`config.mk`:
```
export PLATFORM = ihp-sg13g2
export DESIGN_NAME = seq_tnn_stream
export DESIGN_NICKNAME = d
export VERILOG_FILES = /design/src/rtl/tnn_pkg.sv /design/src/rtl/tnn_hidden_unit.sv /design/src/rtl/seq_tnn_stream.sv
export SDC_FILE = /design/constraint.sdc
export NUM_CORES = 1
export LEC_CHECK = 0
export ABC_AREA = 1
export BUFFER_PORTS_ARGS = -buffer_cell sg13g2_buf_4
export CELL_PAD_IN_SITES_DETAIL_PLACEMENT = 0
export CELL_PAD_IN_SITES_GLOBAL_PLACEMENT = 1
export CORE_ASPECT_RATIO = 0.6
export CORE_MARGIN = 35
export CORE_UTILIZATION = 40
export CTS_CLUSTER_DIAMETER = 30
export DETAILED_ROUTE_END_ITERATION = 10
export HOLD_SLACK_MARGIN = 0.03
export PLACE_DENSITY_LB_ADDON = 0.12
export SYNTH_ARGS = -nofsm -noshare
export SYNTH_HDL_FRONTEND = slang
export SYNTH_HIERARCHICAL = 1
export SYNTH_SLANG_ARGS = --single-unit
```
`constraint.sdc`:
```
create_clock -name clk -period 11.1 [get_ports clk]
set_input_delay 0 -clock clk [delete_from_list [all_inputs] [get_ports clk]]
set_output_delay 0 -clock clk [all_outputs]
set_load 0.01 [all_outputs]
```
`src/rtl/tnn_pkg.sv`:
```
// Shared definitions for the streaming ternary classifier: FSM states,
// accumulator/score width helpers and the default layer-2 sparsity pattern.
package tnn_pkg;

  typedef enum logic [1:0] {IDLE, HIDDEN, CLASS, DONE} state_t;

  localparam int DEF_FEAT_CNT   = 16;
  localparam int DEF_HIDDEN_CNT = 40;
  localparam int DEF_CLASS_CNT  = 10;
  localparam int DEF_NNZ2       = 208;
  localparam int DEF_CIDX_W     = 8;
  localparam int DEF_PTR_W      = 8;

  function automatic int acc_width(input int feat_bits, input int feat_cnt);
    return feat_bits + $clog2(feat_cnt) + 1;
  endfunction

  function automatic int score_width(input int hidden_cnt);
    return $clog2(hidden_cnt + 1) + 1;
  endfunction

  // Default columns are spread evenly over the hidden layer.
  function automatic logic [DEF_NNZ2*DEF_CIDX_W-1:0] def_col_indices();
    logic [DEF_NNZ2*DEF_CIDX_W-1:0] v;
    v = '0;
    for (int p = 0; p < DEF_NNZ2; p++)
      v[p*DEF_CIDX_W +: DEF_CIDX_W] = DEF_CIDX_W'((p * 7 + 3) % DEF_HIDDEN_CNT);
    return v;
  endfunction

  function automatic logic [(DEF_CLASS_CNT+1)*DEF_PTR_W-1:0] def_row_ptrs();
    logic [(DEF_CLASS_CNT+1)*DEF_PTR_W-1:0] v;
    v = '0;
    for (int c = 0; c <= DEF_CLASS_CNT; c++)
      v[c*DEF_PTR_W +: DEF_PTR_W] = DEF_PTR_W'((c * DEF_NNZ2) / DEF_CLASS_CNT);
    return v;
  endfunction

endpackage

```
`src/rtl/tnn_hidden_unit.sv`:
```
// One ternary hidden neuron: masked, signed sum of unsigned features,
// thresholded at zero (zero maps to +1).
module tnn_hidden_unit #(
  parameter int FEAT_CNT  = 16,
  parameter int FEAT_BITS = 4,
  parameter int ACC_W     = tnn_pkg::acc_width(FEAT_BITS, FEAT_CNT)
) (
  input  logic [FEAT_CNT*FEAT_BITS-1:0] features,
  input  logic [FEAT_CNT-1:0]           mask,
  input  logic [FEAT_CNT-1:0]           sign_bits,
  output logic                          hbit
);

  logic signed [ACC_W-1:0] acc;

  always_comb begin
    acc = '0;
    for (int f = 0; f < FEAT_CNT; f++) begin
      if (mask[f]) begin
        if (sign_bits[f]) acc = acc + ACC_W'(features[f*FEAT_BITS +: FEAT_BITS]);
        else              acc = acc - ACC_W'(features[f*FEAT_BITS +: FEAT_BITS]);
      end
    end
  end

  assign hbit = ~acc[ACC_W-1];

endmodule

```
`src/rtl/seq_tnn_stream.sv`:
```
// Sequential ternary classifier with valid/ready streaming: dense masked layer 1
// (HID_PAR neurons per cycle) followed by CSR sparse layer 2 (one nonzero per cycle).
module seq_tnn_stream
  import tnn_pkg::*;
#(
  parameter int FEAT_CNT   = DEF_FEAT_CNT,
  parameter int FEAT_BITS  = 4,
  parameter int HIDDEN_CNT = DEF_HIDDEN_CNT,
  parameter int CLASS_CNT  = DEF_CLASS_CNT,
  parameter int HID_PAR    = 4,
  parameter int NNZ2       = DEF_NNZ2,
  parameter int CIDX_W     = DEF_CIDX_W,
  parameter int PTR_W      = DEF_PTR_W,
  parameter logic [FEAT_CNT*HIDDEN_CNT-1:0]  MASK        = {20{32'hB7E1_5163}},
  parameter logic [FEAT_CNT*HIDDEN_CNT-1:0]  SIGN1       = {20{32'h9E37_79B9}},
  parameter logic [NNZ2-1:0]                 SIGN2       = {13{16'hC3A5}},
  parameter logic [NNZ2*CIDX_W-1:0]          COL_INDICES = def_col_indices(),
  parameter logic [(CLASS_CNT+1)*PTR_W-1:0]  ROW_PTRS    = def_row_ptrs()
) (
  input  logic                          clk,
  input  logic                          rst,
  input  logic                          in_valid,
  output logic                          in_ready,
  input  logic [FEAT_CNT*FEAT_BITS-1:0] features,
  output logic                          out_valid,
  input  logic                          out_ready,
  output logic [$clog2(CLASS_CNT)-1:0]  prediction,
  output logic                          busy
);

  localparam int ACC_W    = acc_width(FEAT_BITS, FEAT_CNT);
  localparam int SCORE_W  = score_width(HIDDEN_CNT);
  localparam int PRED_W   = $clog2(CLASS_CNT);
  localparam int IDX_W    = $clog2(HIDDEN_CNT + 1);
  localparam int STEPS    = HIDDEN_CNT / HID_PAR;
  localparam int LAST_IDX = HIDDEN_CNT - HID_PAR;
  localparam logic signed [SCORE_W-1:0] SCORE_MIN = {1'b1, {(SCORE_W-1){1'b0}}};

  state_t                        state_reg;
  logic [FEAT_CNT*FEAT_BITS-1:0] feat_reg;
  logic [HIDDEN_CNT-1:0]         hid_reg;
  logic [IDX_W-1:0]              hid_idx_reg;
  logic [PTR_W-1:0]              p_reg;
  logic [PRED_W-1:0]             c_reg, best_idx_reg, prediction_reg;
  logic signed [SCORE_W-1:0]     score_reg, best_reg;
  logic                          in_ready_reg, out_valid_reg, busy_reg;
  logic [HID_PAR-1:0]            hbits;

  genvar gi;
  generate
    for (gi = 0; gi < HID_PAR; gi++) begin : g_unit
      logic [FEAT_CNT-1:0] mask_sel, sign_sel;

      // Neuron hid_idx+gi: weight rows selected from the constant tables.
      always_comb begin
        mask_sel = '0;
        sign_sel = '0;
        for (int s = 0; s < STEPS; s++) begin
          if (hid_idx_reg == IDX_W'(s * HID_PAR)) begin
            mask_sel = MASK[(s*HID_PAR + gi)*FEAT_CNT +: FEAT_CNT];
            sign_sel = SIGN1[(s*HID_PAR + gi)*FEAT_CNT +: FEAT_CNT];
          end
        end
      end

      tnn_hidden_unit #(.FEAT_CNT(FEAT_CNT), .FEAT_BITS(FEAT_BITS), .ACC_W(ACC_W)) u_unit (
        .features (feat_reg),
        .mask     (mask_sel),
        .sign_bits(sign_sel),
        .hbit     (hbits[gi])
      );
    end
  endgenerate

  logic [PTR_W-1:0]  row_end;
  logic [CIDX_W-1:0] col;
  logic              sign2_bit, hid_bit;

  always_comb begin
    row_end   = '0;
    col       = '0;
    sign2_bit = 1'b0;
    hid_bit   = 1'b0;
    for (int c = 0; c < CLASS_CNT; c++)
      if (c_reg == PRED_W'(c)) row_end = ROW_PTRS[(c+1)*PTR_W +: PTR_W];
    for (int q = 0; q < NNZ2; q++) begin
      if (p_reg == PTR_W'(q)) begin
        col       = COL_INDICES[q*CIDX_W +: CIDX_W];
        sign2_bit = SIGN2[q];
      end
    end
    for (int h = 0; h < HIDDEN_CNT; h++)
      if (col == CIDX_W'(h)) hid_bit = hid_reg[h];
  end

  always_ff @(posedge clk or posedge rst) begin
    if (rst) begin
      state_reg      <= IDLE;
      feat_reg       <= '0;
      hid_reg        <= '0;
      hid_idx_reg    <= '0;
      p_reg          <= '0;
      c_reg          <= '0;
      score_reg      <= '0;
      best_reg       <= SCORE_MIN;
      best_idx_reg   <= '0;
      prediction_reg <= '0;
      in_ready_reg   <= 1'b1;
      out_valid_reg  <= 1'b0;
      busy_reg       <= 1'b0;
    end else begin
      case (state_reg)
        IDLE: begin
          if (in_valid) begin
            feat_reg     <= features;
            hid_idx_reg  <= '0;
            state_reg    <= HIDDEN;
            in_ready_reg <= 1'b0;
            busy_reg     <= 1'b1;
          end
        end
        HIDDEN: begin
          for (int h = 0; h < HIDDEN_CNT; h++)
            if (int'(hid_idx_reg) == h - (h % HID_PAR)) hid_reg[h] <= hbits[h % HID_PAR];
          if (hid_idx_reg == IDX_W'(LAST_IDX)) begin
            state_reg    <= CLASS;
            hid_idx_reg  <= '0;
            p_reg        <= '0;
            c_reg        <= '0;
            score_reg    <= '0;
            best_reg     <= SCORE_MIN;
            best_idx_reg <= '0;
          end else begin
            hid_idx_reg <= hid_idx_reg + IDX_W'(HID_PAR);
          end
        end
        CLASS: begin
          if (p_reg == row_end) begin
            // Strict compare keeps the lowest class index on ties.
            if (score_reg > best_reg) begin
              best_reg     <= score_reg;
              best_idx_reg <= c_reg;
            end
            score_reg <= '0;
            if (c_reg == PRED_W'(CLASS_CNT - 1)) begin
              prediction_reg <= (score_reg > best_reg) ? c_reg : best_idx_reg;
              state_reg      <= DONE;
              out_valid_reg  <= 1'b1;
              busy_reg       <= 1'b0;
            end else begin
              c_reg <= c_reg + PRED_W'(1);
            end
          end else begin
            score_reg <= (sign2_bit ~^ hid_bit) ? score_reg + SCORE_W'(1) : score_reg - SCORE_W'(1);
            p_reg     <= p_reg + PTR_W'(1);
          end
        end
        DONE: begin
          if (out_ready) begin
            state_reg     <= IDLE;
            out_valid_reg <= 1'b0;
            in_ready_reg  <= 1'b1;
          end
        end
        default: state_reg <= IDLE;
      endcase
    end
  end

  assign in_ready   = in_ready_reg;
  assign out_valid  = out_valid_reg;
  assign busy       = busy_reg;
  assign prediction = prediction_reg;

endmodule
```
==> metrics.md, run 1 <==
| Metric | Value |
|---|---|
| RSZ-0062 raised after global routing | `no` |
| RR Endpoint | `hid_reg[17]` |
| DPL Wire Length | `around 150,000 µm` |
| Critical Path AT | `~7700 ps` |
| Maximum clock frequency | `around 130 MHz` |
| Chip height | `between 300 and 400 µm` |
| Clock network fraction of design power | `0.452` |
| Wirelength per Cell | `22.67 µm` |
| HP Start | `features[5]` |
| Max Cap Viol | `0` |
| Unique cell type count in the Yosys netlist | `40` |
| VDD IR max | `around 2600 µV` |
| Worst Skew | `around 28 ps` |
| Crit path capture type | `flip-flop` |
| Synthesized area per cell | `between 9 and 10 µm²` |
| Cell-internal power | `between 1 and 1.5 mW` |
| Hold Path Class | `in2reg` |
| Critical path peak fanout | `8` |
| Clock Sinks | `between 100 and 150` |
| Worst path slowest cell | `o21ai_1` |
| Total CTS buffers | `just under 50` |
| WL final | `179,400 µm` |
| Total die area | `244,400 µm²` |
| Via-to-Cell Ratio | `roughly 6` |
| Ant diodes | `0` |
| Placer Congestion | `about 0.53` |
| Tap cells | `0` |
| Mapped Area | `71,360 µm²` |
| Max FFs per register | `between 60 and 70` |
| Post-Synthesis Cells | `around 7,500` |
| Core area | `175,000 µm²` |
| Clock Path Buffers | `3` |
| Postcts setup bufs | `0` |
| Share of cells above drive strength 1 | `0.1152` |
| Initial antenna violation count | `1` |
| Fin Setup TNS | `0 ps` |
| Run status | `complete, but fails checks` |
| Total GRT Usage | `0.09219` |
| DRT iter0 DRCs | `roughly 2,100` |
| Power, Total | `~2 mW` |
| Worst reg2reg path startpoint | `hid_idx_reg[3]` |
| Relative slew slack | `0.6409` |
| WHS Endpoint | `feat_reg[5]` |
| Max-fanout violation count | `1` |
| Final core utilization | `0.4338` |
| H-tree levels | `5` |
| Most frequent cells in the layout | `nand2_1 (2,136), nand3_1 (1,476), inv_1 (958)` |
| Seq pwr share | `0.346` |
| Worst skew pair latency | `around 320 ps` |
| Final min period | `approximately 7500 ps` |
| CP most frequent cell | `nand2_2` |
| Logic gate share of total power | `0.202` |
| Final global-route overflow total | `0` |
| Final nets | `between 7,000 and 8,000` |
| Failing checks | `max-fanout violations` |
| Dpl ws | `about 3600 ps` |
| # port buffers | `between 70 and 80` |
| Min setup slack post-route | `around 3600 ps` |
| Worst Hold Depth | `3` |
| Pre-Repair DR Iteration Count | `5` |
| Pin count of the biggest net entering global routing | `18` |
| Clock tree root driver cell | `buf_16` |
| Clock slew at reported path FFs | `~20 ps` |
| CP peak stage delay | `720 ps` |
| First-pass GRT wire length | `approximately 280,000 µm` |
| Worst hold slack | `approximately 250 ps` |
| Count of final setup violators | `0` |
| Tcrit/Tclk final | `0.6786` |
| TritonCTS clock tree | `built` |
| Layout area overhead | `6.405%` |
| Vias post-DR | `46,420` |
| Leak pwr | `6461 nW` |
| Fin. Hold Viols | `0` |
| Flop and latch count out of synthesis | `147` |
| CP Class | `reg2reg` |
| WP data required | `roughly 11,000 ps` |
| Vias in the first global route | `approximately 45,000` |
| # DRC | `0` |
| Die X | `between 600 and 700 µm` |
| DRT antenna net count | `0` |
| Std cell rows | `85` |
| Synth Flop Type | `dfrbpq_1` |
| Net Sw Frac | `0.2516` |
| Slew Viols, Final | `0` |
| Actual slew at the worst max-slew pin | `900.4 ps` |
| Boundary Pins | `75` |
| Yosys warning count | `7` |
| Sequential fraction of the synthesis area | `0.1009` |
| Worst R2R Setup Slack | `roughly 3600 ps` |
| Commonest non-fill, non-tap cell in the layout | `nand2_1` |
| FF-to-FF path depth | `67` |
| Psw | `between 0.4 and 0.5 mW` |
| Crit start category | `flip-flop` |
| Initial Utilization | `0.4077` |
| Power Density | `around 26 nW/µm²` |
## worst max-delay path by stage
stage,from,to,slack (ps),depth (start not counted)
3_3_place_gp,hid_idx_reg[3],hid_reg[12],3780,59
3_5_place_dp,hid_idx_reg[3],hid_reg[13],3600,67
4_1_cts,hid_idx_reg[3],hid_reg[4],3550,59
6_report,hid_idx_reg[3],hid_reg[17],3570,67
5_1_grt,hid_idx_reg[3],hid_reg[32],2620,60
2_1_floorplan,hid_idx_reg[3],hid_reg[13],20,62
## cell type report
cell class / count / area (µm²)
Clock buffer: 49 / 2223
Clock inverter: 13 / 70.76
Fill cell: 11639 / 99110
Inverter: 1034 / 5919
Multi-Input combinational cell: 6153 / 55630
Sequential cell: 147 / 7201
Tie cell: 141 / 1023
Timing Repair Buffer: 374 / 3859
## per-stage QoR
step                      std cells  cell area (µm²)
final                          7911            75930
after CTS                      7911            75930
after floorplan                7655            72380
after global routing           7911            75930
after detailed placement       7782            72540
after global placement         7782            72540
## synthesized netlist by cell type, types with 41 or more instances
cell	n	area [µm²]
nor2b_1	41	372.0
inv_2	68	493.5
mux2_1	65	1179
xnor2_1	263	3817
a21oi_1	418	3792
inv_1	945	5144
nor2_2	91	990.7
a22oi_1	82	889.6
o21ai_1	316	2867
nand3_1	1476	13390
nand2b_1	53	480.8
nand2_1	2136	15500
nor2_1	368	2671
dfrbpq_1	147	7201
xor2_1	62	899.9
nor3_1	56	508.0
a21oi_2	59	856.4
buf_4	71	1031
nand2_2	517	5628
## cell families (layout without fill, tap and decap cells)
family / after synthesis / in the layout / synth area share
AOI/OAI and AO/OA: 903 / 903 / 0.1228
xor gates and xnor gates: 325 / 325 / 0.06611
buffers and inverters: 1214 / 1470 / 0.1194
DFF: 147 / 147 / 0.1009
muxes: 65 / 65 / 0.01653
other: 1 / 141 / 0.0001017
and+or+nand+nor: 4860 / 4860 / 0.5741
## critical path, delay by kind of cell (launching register included)
kind / cells / cell delay, ps
AO/OA/AOI/OAI: 6 / 1400
AND/OR/NAND/NOR: 54 / 4560
buffers and inverters: 6 / 1010
flip-flops: 1 / 230
XOR/XNOR: 1 / 180
## power groups by stage
stage / clock, mW / sequential, mW / combinational (mW)
6_report: 0.893 / 0.685 / 0.400
5_1_grt: 0.926 / 0.685 / 0.452
3_5_place_dp: 0 / 0.690 / 0.370
3_3_place_gp: 0 / 0.690 / 0.363
2_1_floorplan: 0 / 0.694 / 0.303
4_1_cts: 0.897 / 0.685 / 0.386
## routing by layer
layer	routed length [µm]	GRT usage	part of all wire
Metal2	80800	0.1852	0.45
Metal3	93370	0.1807	0.52
Metal5	942	0.001012	0.0053
Metal4	4251	0.001314	0.024
## repair_timing
item,CTS,global route
resized for setup,0,0
hold buffers,67,0
setup endpoints to repair,0,0
hold endpoints to repair,68,0
Note: power is estimated with default switching activity, not from simulation.
==> run 2, diff against run 1 <==
- clock period: 11.1 -> 7.7 ns (I/O delays scaled with it)
==> run 2 against run 1 <==
Die area did not move. Design area rose by 0.57%. Count of clock-buffer cells in the layout did not move. Global-route usage barely moved. Via count barely moved. Total power rose by 45%. Highest routed layer unchanged. Sequential power rose by 44%. Final cell count barely moved. Sequential share of layout area fell by 0.054 points. First-iteration DRC count fell by 0.28%. The flow still finishes with violations (max-fanout violations). Combinational power rose by 47%. Hold slack improved by 13 ps.
==> metrics.md, run 2 (same netlist as run 1, synthesis figures left out) <==
| Metric | Value |
|---|---|
| Run status | `complete, but fails checks` |
| Failing checks | `max-fanout violations` |
| Final Instance Count excl. Fillers | `7,916` |
| Pin count of the biggest net entering global routing | `18` |
| Total GRT Usage | `0.09207` |
| Critical Path AT | `6810 ps` |
| Total die area | `around 240,000 µm²` |
| DPL Wire Length | `around 150,000 µm` |
| Worst path slowest cell | `dfrbpq_1` |
| Final min period | `roughly 6600 ps` |
| Crit path capture type | `flip-flop` |
| Ant diodes | `0` |
| Maximum clock frequency | `between 150 and 200 MHz` |
| Wirelength per Cell | `about 23 µm` |
| Count of final setup violators | `0` |
| Core area | `175,000 µm²` |
| Clock Path Buffers | `3` |
| Clock tree root driver cell | `buf_16` |
| Final global-route overflow total | `0` |
| DP Area | `72,930 µm²` |
| Worst skew pair latency | `between 300 and 400 ps` |
| Via-to-Cell Ratio | `between 5 and 6` |
| Max FFs per register | `64` |
| Chip height | `~400 µm` |
| Max-fanout violation count | `1` |
| RSZ-0062 raised after global routing | `no` |
| Register area | `just over 7000 µm²` |
| Final core utilization | `0.4363` |
| Power, Total | `roughly 2.9 mW` |
| TritonCTS clock tree | `built` |
| Critical path peak fanout | `8` |
| Placer Congestion | `0.5140` |
| Post-cts sizing count | `0` |
| Vias in the first global route | `45,241` |
| Total CTS buffers | `just under 50` |
| Most frequent cells in the layout | `nand2_1 (2,084), nand3_1 (1,476), inv_1 (942)` |
| CP peak stage delay | `approximately 230 ps` |
| Routed Metal3 length | `roughly 93,000 µm` |
| Commonest non-fill, non-tap cell in the layout | `nand2_1` |
| Worst Skew | `42.43 ps` |
| Fin Setup TNS | `0 ps` |
| Clock slew at reported path FFs | `around 30 ps` |
| # DRC | `0` |
| Vias post-DR | `between 40,000 and 50,000` |
| WP data required | `about 8000 ps` |
| Worst hold slack | `around 260 ps` |
| Layout area overhead | `7.013%` |
| Initial antenna violation count | `0` |
| Max Cap Viol | `0` |
| VDD IR max | `between 1500 and 2000 µV` |
| Metal2 WL | `a little over 80,000 µm` |
| Initial Utilization | `0.4077` |
| Boundary Pins | `75` |
| Share of cells above drive strength 1 | `0.1280` |
| Fin area | `about 76,000 µm²` |
| Final nets | `~8,000` |
| DRT antenna net count | `0` |
| Slew Viols, Final | `0` |
| Dpl ws | `around 760 ps` |
| DRT iter0 DRCs | `~2,100` |
| Tcrit/Tclk final | `0.8580` |
| Power Density | `roughly 38 nW/µm²` |
| Fin. Hold Viols | `0` |
| Fill cell count | `11,611` |
| Multi-input combinational cell area | `between 50,000 and 60,000 µm²` |
| Leak pwr | `roughly 6400 nW` |
| Clock Sinks | `approximately 150` |
| Actual slew at the worst max-slew pin | `about 530 ps` |
| DR WL Metal4 | `4815 µm` |
| Crit start category | `flip-flop` |
| Min setup slack post-route | `roughly 1100 ps` |
| First-pass GRT wire length | `roughly 280,000 µm` |
| H-tree levels | `5` |
| Pre-Repair DR Iteration Count | `4` |
| Tap cells | `0` |
| CP Class | `reg2reg` |
| Hold Path Class | `in2reg` |
| # port buffers | `74` |
| WL final | `roughly 180,000 µm` |
| Std cell rows | `85` |
| Die X | `about 620 µm` |
| Placed cell count | `approximately 7,800` |
| Relative slew slack | `0.7871` |
## run 2: changes by cell type in the layout (fill, tap and decap cells not counted), sizes merged
cell and change:
dlygate4sd3 +1, buf +4
## run 2: worst paths after layout
check                          startpoint      endpoint  slack (ps)  cells past startpoint
setup / recovery           hid_idx_reg[3]    hid_reg[9]        1090                     65
hold / removal                features[6]   feat_reg[6]         260                      3
setup reg to reg           hid_idx_reg[3]    hid_reg[9]        1090                     65
hold reg to reg               hid_reg[22]   hid_reg[22]         290                      2
max in group asynchronous             rst  feat_reg[24]        6120                      7
min in group asynchronous             rst   hid_reg[11]         400                      3
## run 2: repair_timing
| action | CTS | global route |
|---|---|---|
| endpoints found under the setup margin | 0 | 8 |
| hold buffers | 68 | 0 |
| endpoints found under the hold margin | 71 | 0 |
| setup buffers | 0 | 3 |
## run 2: routing by layer
layer | GRT usage | part of all wire
Metal3 | 0.1788 | 0.52
Metal4 | 0.001230 | 0.027
Metal5 | 0.0007250 | 0.0036
Metal2 | 0.1874 | 0.45
## run 2: layout make-up
type | count | area share
inverters | 1034 | 0.07807
clock buffers | 49 | 0.02911
repair buffers | 379 | 0.05130
clock inverters | 13 | 0.0009266
multi-input cells | 6153 | 0.7329
flip-flops and latches | 147 | 0.09430
tie cells | 141 | 0.01340
## run 2: worst max-delay path: cells and delay by family, from the launching register on
kind / cells / cell delay, ps
simple gates: 50 / 4150
compound gates: 7 / 1080
buf+inv: 7 / 830
flops: 1 / 230
xor+xnor: 1 / 180
## run 2: power breakdown
part           internal (mW)  switching [mW]
Sequential             0.988               0
Clock                  0.927           0.366
Combinational          0.214           0.374
==> run 3, diff against run 2 <==
- ABC_AREA: 1 -> 0
- clock period: 7.7 -> 6.3 ns (I/O delays scaled with it)
==> run 3 against run 2 <==
The run still ends with max-fanout violations unresolved. Largest cell class unchanged. Wire length increased by 14%. Clock skew decreased by 23 ps. Critical path type unchanged. Design area increased by 9.2%.
==> metrics.md, run 3 <==
| Metric | Value |
|---|---|
| Synth Flop Type | `dfrbpq_1` |
| Core area | `approximately 200,000 µm²` |
| Worst hold slack | `between 150 and 200 ps` |
| Total GRT Usage | `0.09380` |
| Compound-Gate Fraction of Synth Area | `0.1683` |
| Ant diodes | `0` |
| Critical Path AT | `just over 6000 ps` |
| Final global-route overflow total | `0` |
| Synth top area share | `0.1098` |
| Total CTS buffers | `between 40 and 50` |
| RSZ-0062 raised after global routing | `yes` |
| Worst reg2reg path startpoint | `hid_idx_reg[3]` |
| Initial Utilization | `0.4058` |
| Std cell rows | `90` |
| Maximum clock frequency | `168.7 MHz` |
| Failing checks | `max-fanout violations` |
| Max Cap Viol | `0` |
| Metal2 WL | `88,310 µm` |
| Routed Metal3 length | `109,900 µm` |
| DPL Wire Length | `between 150,000 and 200,000 µm` |
| Final nets | `roughly 7,400` |
| Max-fanout violation count | `1` |
| Placed cell count | `about 7,100` |
| Flop and latch count out of synthesis | `147` |
| Pin count of the biggest net entering global routing | `between 40 and 50` |
| Final core utilization | `0.4267` |
| Run status | `complete, but fails checks` |
| Die X | `644.9 µm` |
| Clock slew at reported path FFs | `around 20 ps` |
| Post-synthesis simple-gate area fraction | `0.3895` |
| Unique cell type count in the Yosys netlist | `between 40 and 50` |
| Mapped Area | `roughly 79,000 µm²` |
| CP peak stage delay | `about 240 ps` |
| Boundary Pins | `75` |
| Worst Skew | `19.53 ps` |
| Tap cells | `0` |
| Chip height | `414.9 µm` |
| Vias post-DR | `48,716` |
| Relative slew slack | `0.7577` |
| Worst path slowest cell | `mux2_2` |
| Fin. Hold Viols | `0` |
| Count of final setup violators | `0` |
| Clock Sinks | `approximately 150` |
| Biggest area consumer among synthesized cells | `mux2_1` |
| Synthesized area per cell | `about 11 µm²` |
| Layout area overhead | `5.153%` |
| DRT iter0 DRCs | `around 2,300` |
| Sequential fraction of the synthesis area | `0.09079` |
| Hold Path Class | `in2async` |
| Crit path capture type | `flip-flop` |
| Worst skew pair latency | `between 300 and 400 ps` |
| WP data required | `about 6500 ps` |
| Slew Viols, Final | `0` |
| WL final | `a little over 200,000 µm` |
| Yosys warning count | `7` |
| Share of cells above drive strength 1 | `0.05255` |
| Most frequent cells in the layout | `buf_1 (708), nand2_1 (634), nor2_1 (606)` |
| # DRC | `0` |
| Vias in the first global route | `48,828` |
| Commonest non-fill, non-tap cell in the layout | `buf_1` |
| Final Instance Count excl. Fillers | `approximately 7,400` |
| First-pass GRT wire length | `approximately 310,000 µm` |
| Synth top area cells | `mux2_1 (11%), dfrbpq_1 (9.1%), xnor2_1 (9.0%), o21ai_1 (6.0%), nand2_1 (5.9%)` |
| Most common cell in the netlist | `nand2_1` |
| Final min period | `5926 ps` |
| Crit path buf inv count | `6` |
| Placer Congestion | `~0.52` |
| # port buffers | `between 70 and 80` |
| Clock tree root driver cell | `buf_16` |
| Post-Synthesis Cells | `between 7,000 and 8,000` |
| Pre-Repair DR Iteration Count | `5` |
| Dpl ws | `-55.31 ps` |
| Largest family of logic cells by synthesized area | `simple AND/OR/NAND/NOR gates` |
| Crit start category | `flip-flop` |
| DRT antenna net count | `0` |
| Min setup slack post-route | `around 370 ps` |
| CP most frequent cell | `xnor2_1` |
| CP Class | `reg2reg` |
| Clock Path Buffers | `3` |
| Total die area | `267,600 µm²` |
| Actual slew at the worst max-slew pin | `607.5 ps` |
| Initial antenna violation count | `0` |
| Via-to-Cell Ratio | `6.598` |
| Tcrit/Tclk final | `0.9406` |
| Critical path launch point | `hid_idx_reg[3]` |
| Post-synth top cells | `nand2_1 (644), nor2_1 (610), buf_1 (526), o21ai_1 (525), xnor2_1 (490)` |
| Critical path's top delay family | `XOR/XNOR gates` |
| Critical path peak fanout | `8` |
| Max FFs per register | `64` |
| Post-synthesis mux area share | `0.1138` |
| DR WL Metal4 | `4785 µm` |
| H-tree levels | `5` |
| XOR/XNOR share of the synthesized area | `0.1219` |
| Wirelength per Cell | `27.59 µm` |
| TritonCTS clock tree | `built` |
-- run 3: cell count changes in the layout (fill, tap and decap cells not counted), sizes merged, moves of 116 or more --
cell	before	now
buf	360	932
o21ai	316	525
mux2	65	496
nor3	59	384
nand3	1476	313
inv	1047	317
nand2	2653	657
nand4	28	170
or2	1	117
nor4	9	208
and2	21	227
xnor2	263	490
nor2	459	621
a221oi	3	138
-- run 3: through the flow --
| stage | area [µm²] | TNS (ps) |
|---|---|---|
| 6_report | 83410 | 0 |
| 2_1_floorplan | 80090 | -63070 |
| 5_1_grt | 83410 | -1612 |
| 4_1_cts | 81780 | 0 |
| 3_5_place_dp | 78350 | -326.0 |
| 3_3_place_gp | 78350 | -160.7 |
-- run 3: layout make-up --
class,instances,area [µm²]
Fill cell,12759,112100
Inverter,304,1669
Clock inverter,13,70.76
Multi-Input combinational cell,5849,63280
Clock buffer,49,2223
Timing Repair Buffer,950,8441
Sequential cell,147,7207
Tie cell,72,522.5
-- run 3: path summary, 6_finish.rpt --
check                           slack (ps)            end  depth (start not counted)
worst max-delay path                   370    hid_reg[39]                         38
worst min register to register         280    best_reg[2]                          2
min in group clk                       260   feat_reg[50]                          3
worst max register to register         370    hid_reg[39]                         38
max in group asynchronous             4570   feat_reg[56]                          8
worst min-delay path                   170  prediction[3]                          2
-- run 3: logic make-up after synthesis --
kind of cell           after synthesis
AND/OR/NAND/NOR                   3379
AO/OA/AOI/OAI                     1308
buffers and inverters             1084
XOR/XNOR                           666
multiplexers                       496
flip-flops                         147
other                                1
-- run 3: repair_timing --
item	CTS	global route
endpoints found under the hold margin	72	0
hold buffers	67	0
resized for setup	3	80
pin swaps	3	115
endpoints found under the setup margin	10	40
cloned	0	0
setup buffers	4	160
-- run 3: per-layer routing --
layer | vias to the layer above | GRT usage | part of all wire
Metal1 | 25066 | - | -
Metal2 | 22595 | 0.1820 | 0.43
Metal3 | 999 | 0.1898 | 0.54
Metal4 | 56 | 0.0009462 | 0.023
Metal5 | - | 0.0005500 | 0.0035
-- run 3: worst reg2reg max path: cells and delay by family (launching register included) --
| kind | cells | stage delay (ps) |
|---|---|---|
| XOR/XNOR | 13 | 2180 |
| AO/OA/AOI/OAI | 6 | 590 |
| AND/OR/NAND/NOR | 9 | 1250 |
| flip-flops | 1 | 210 |
| buffers and inverters | 6 | 810 |
| multiplexers | 4 | 730 |
Power of run 3 is not shown: default switching activity piles up to over one toggle a cycle in this logic, so the estimate is an artifact.
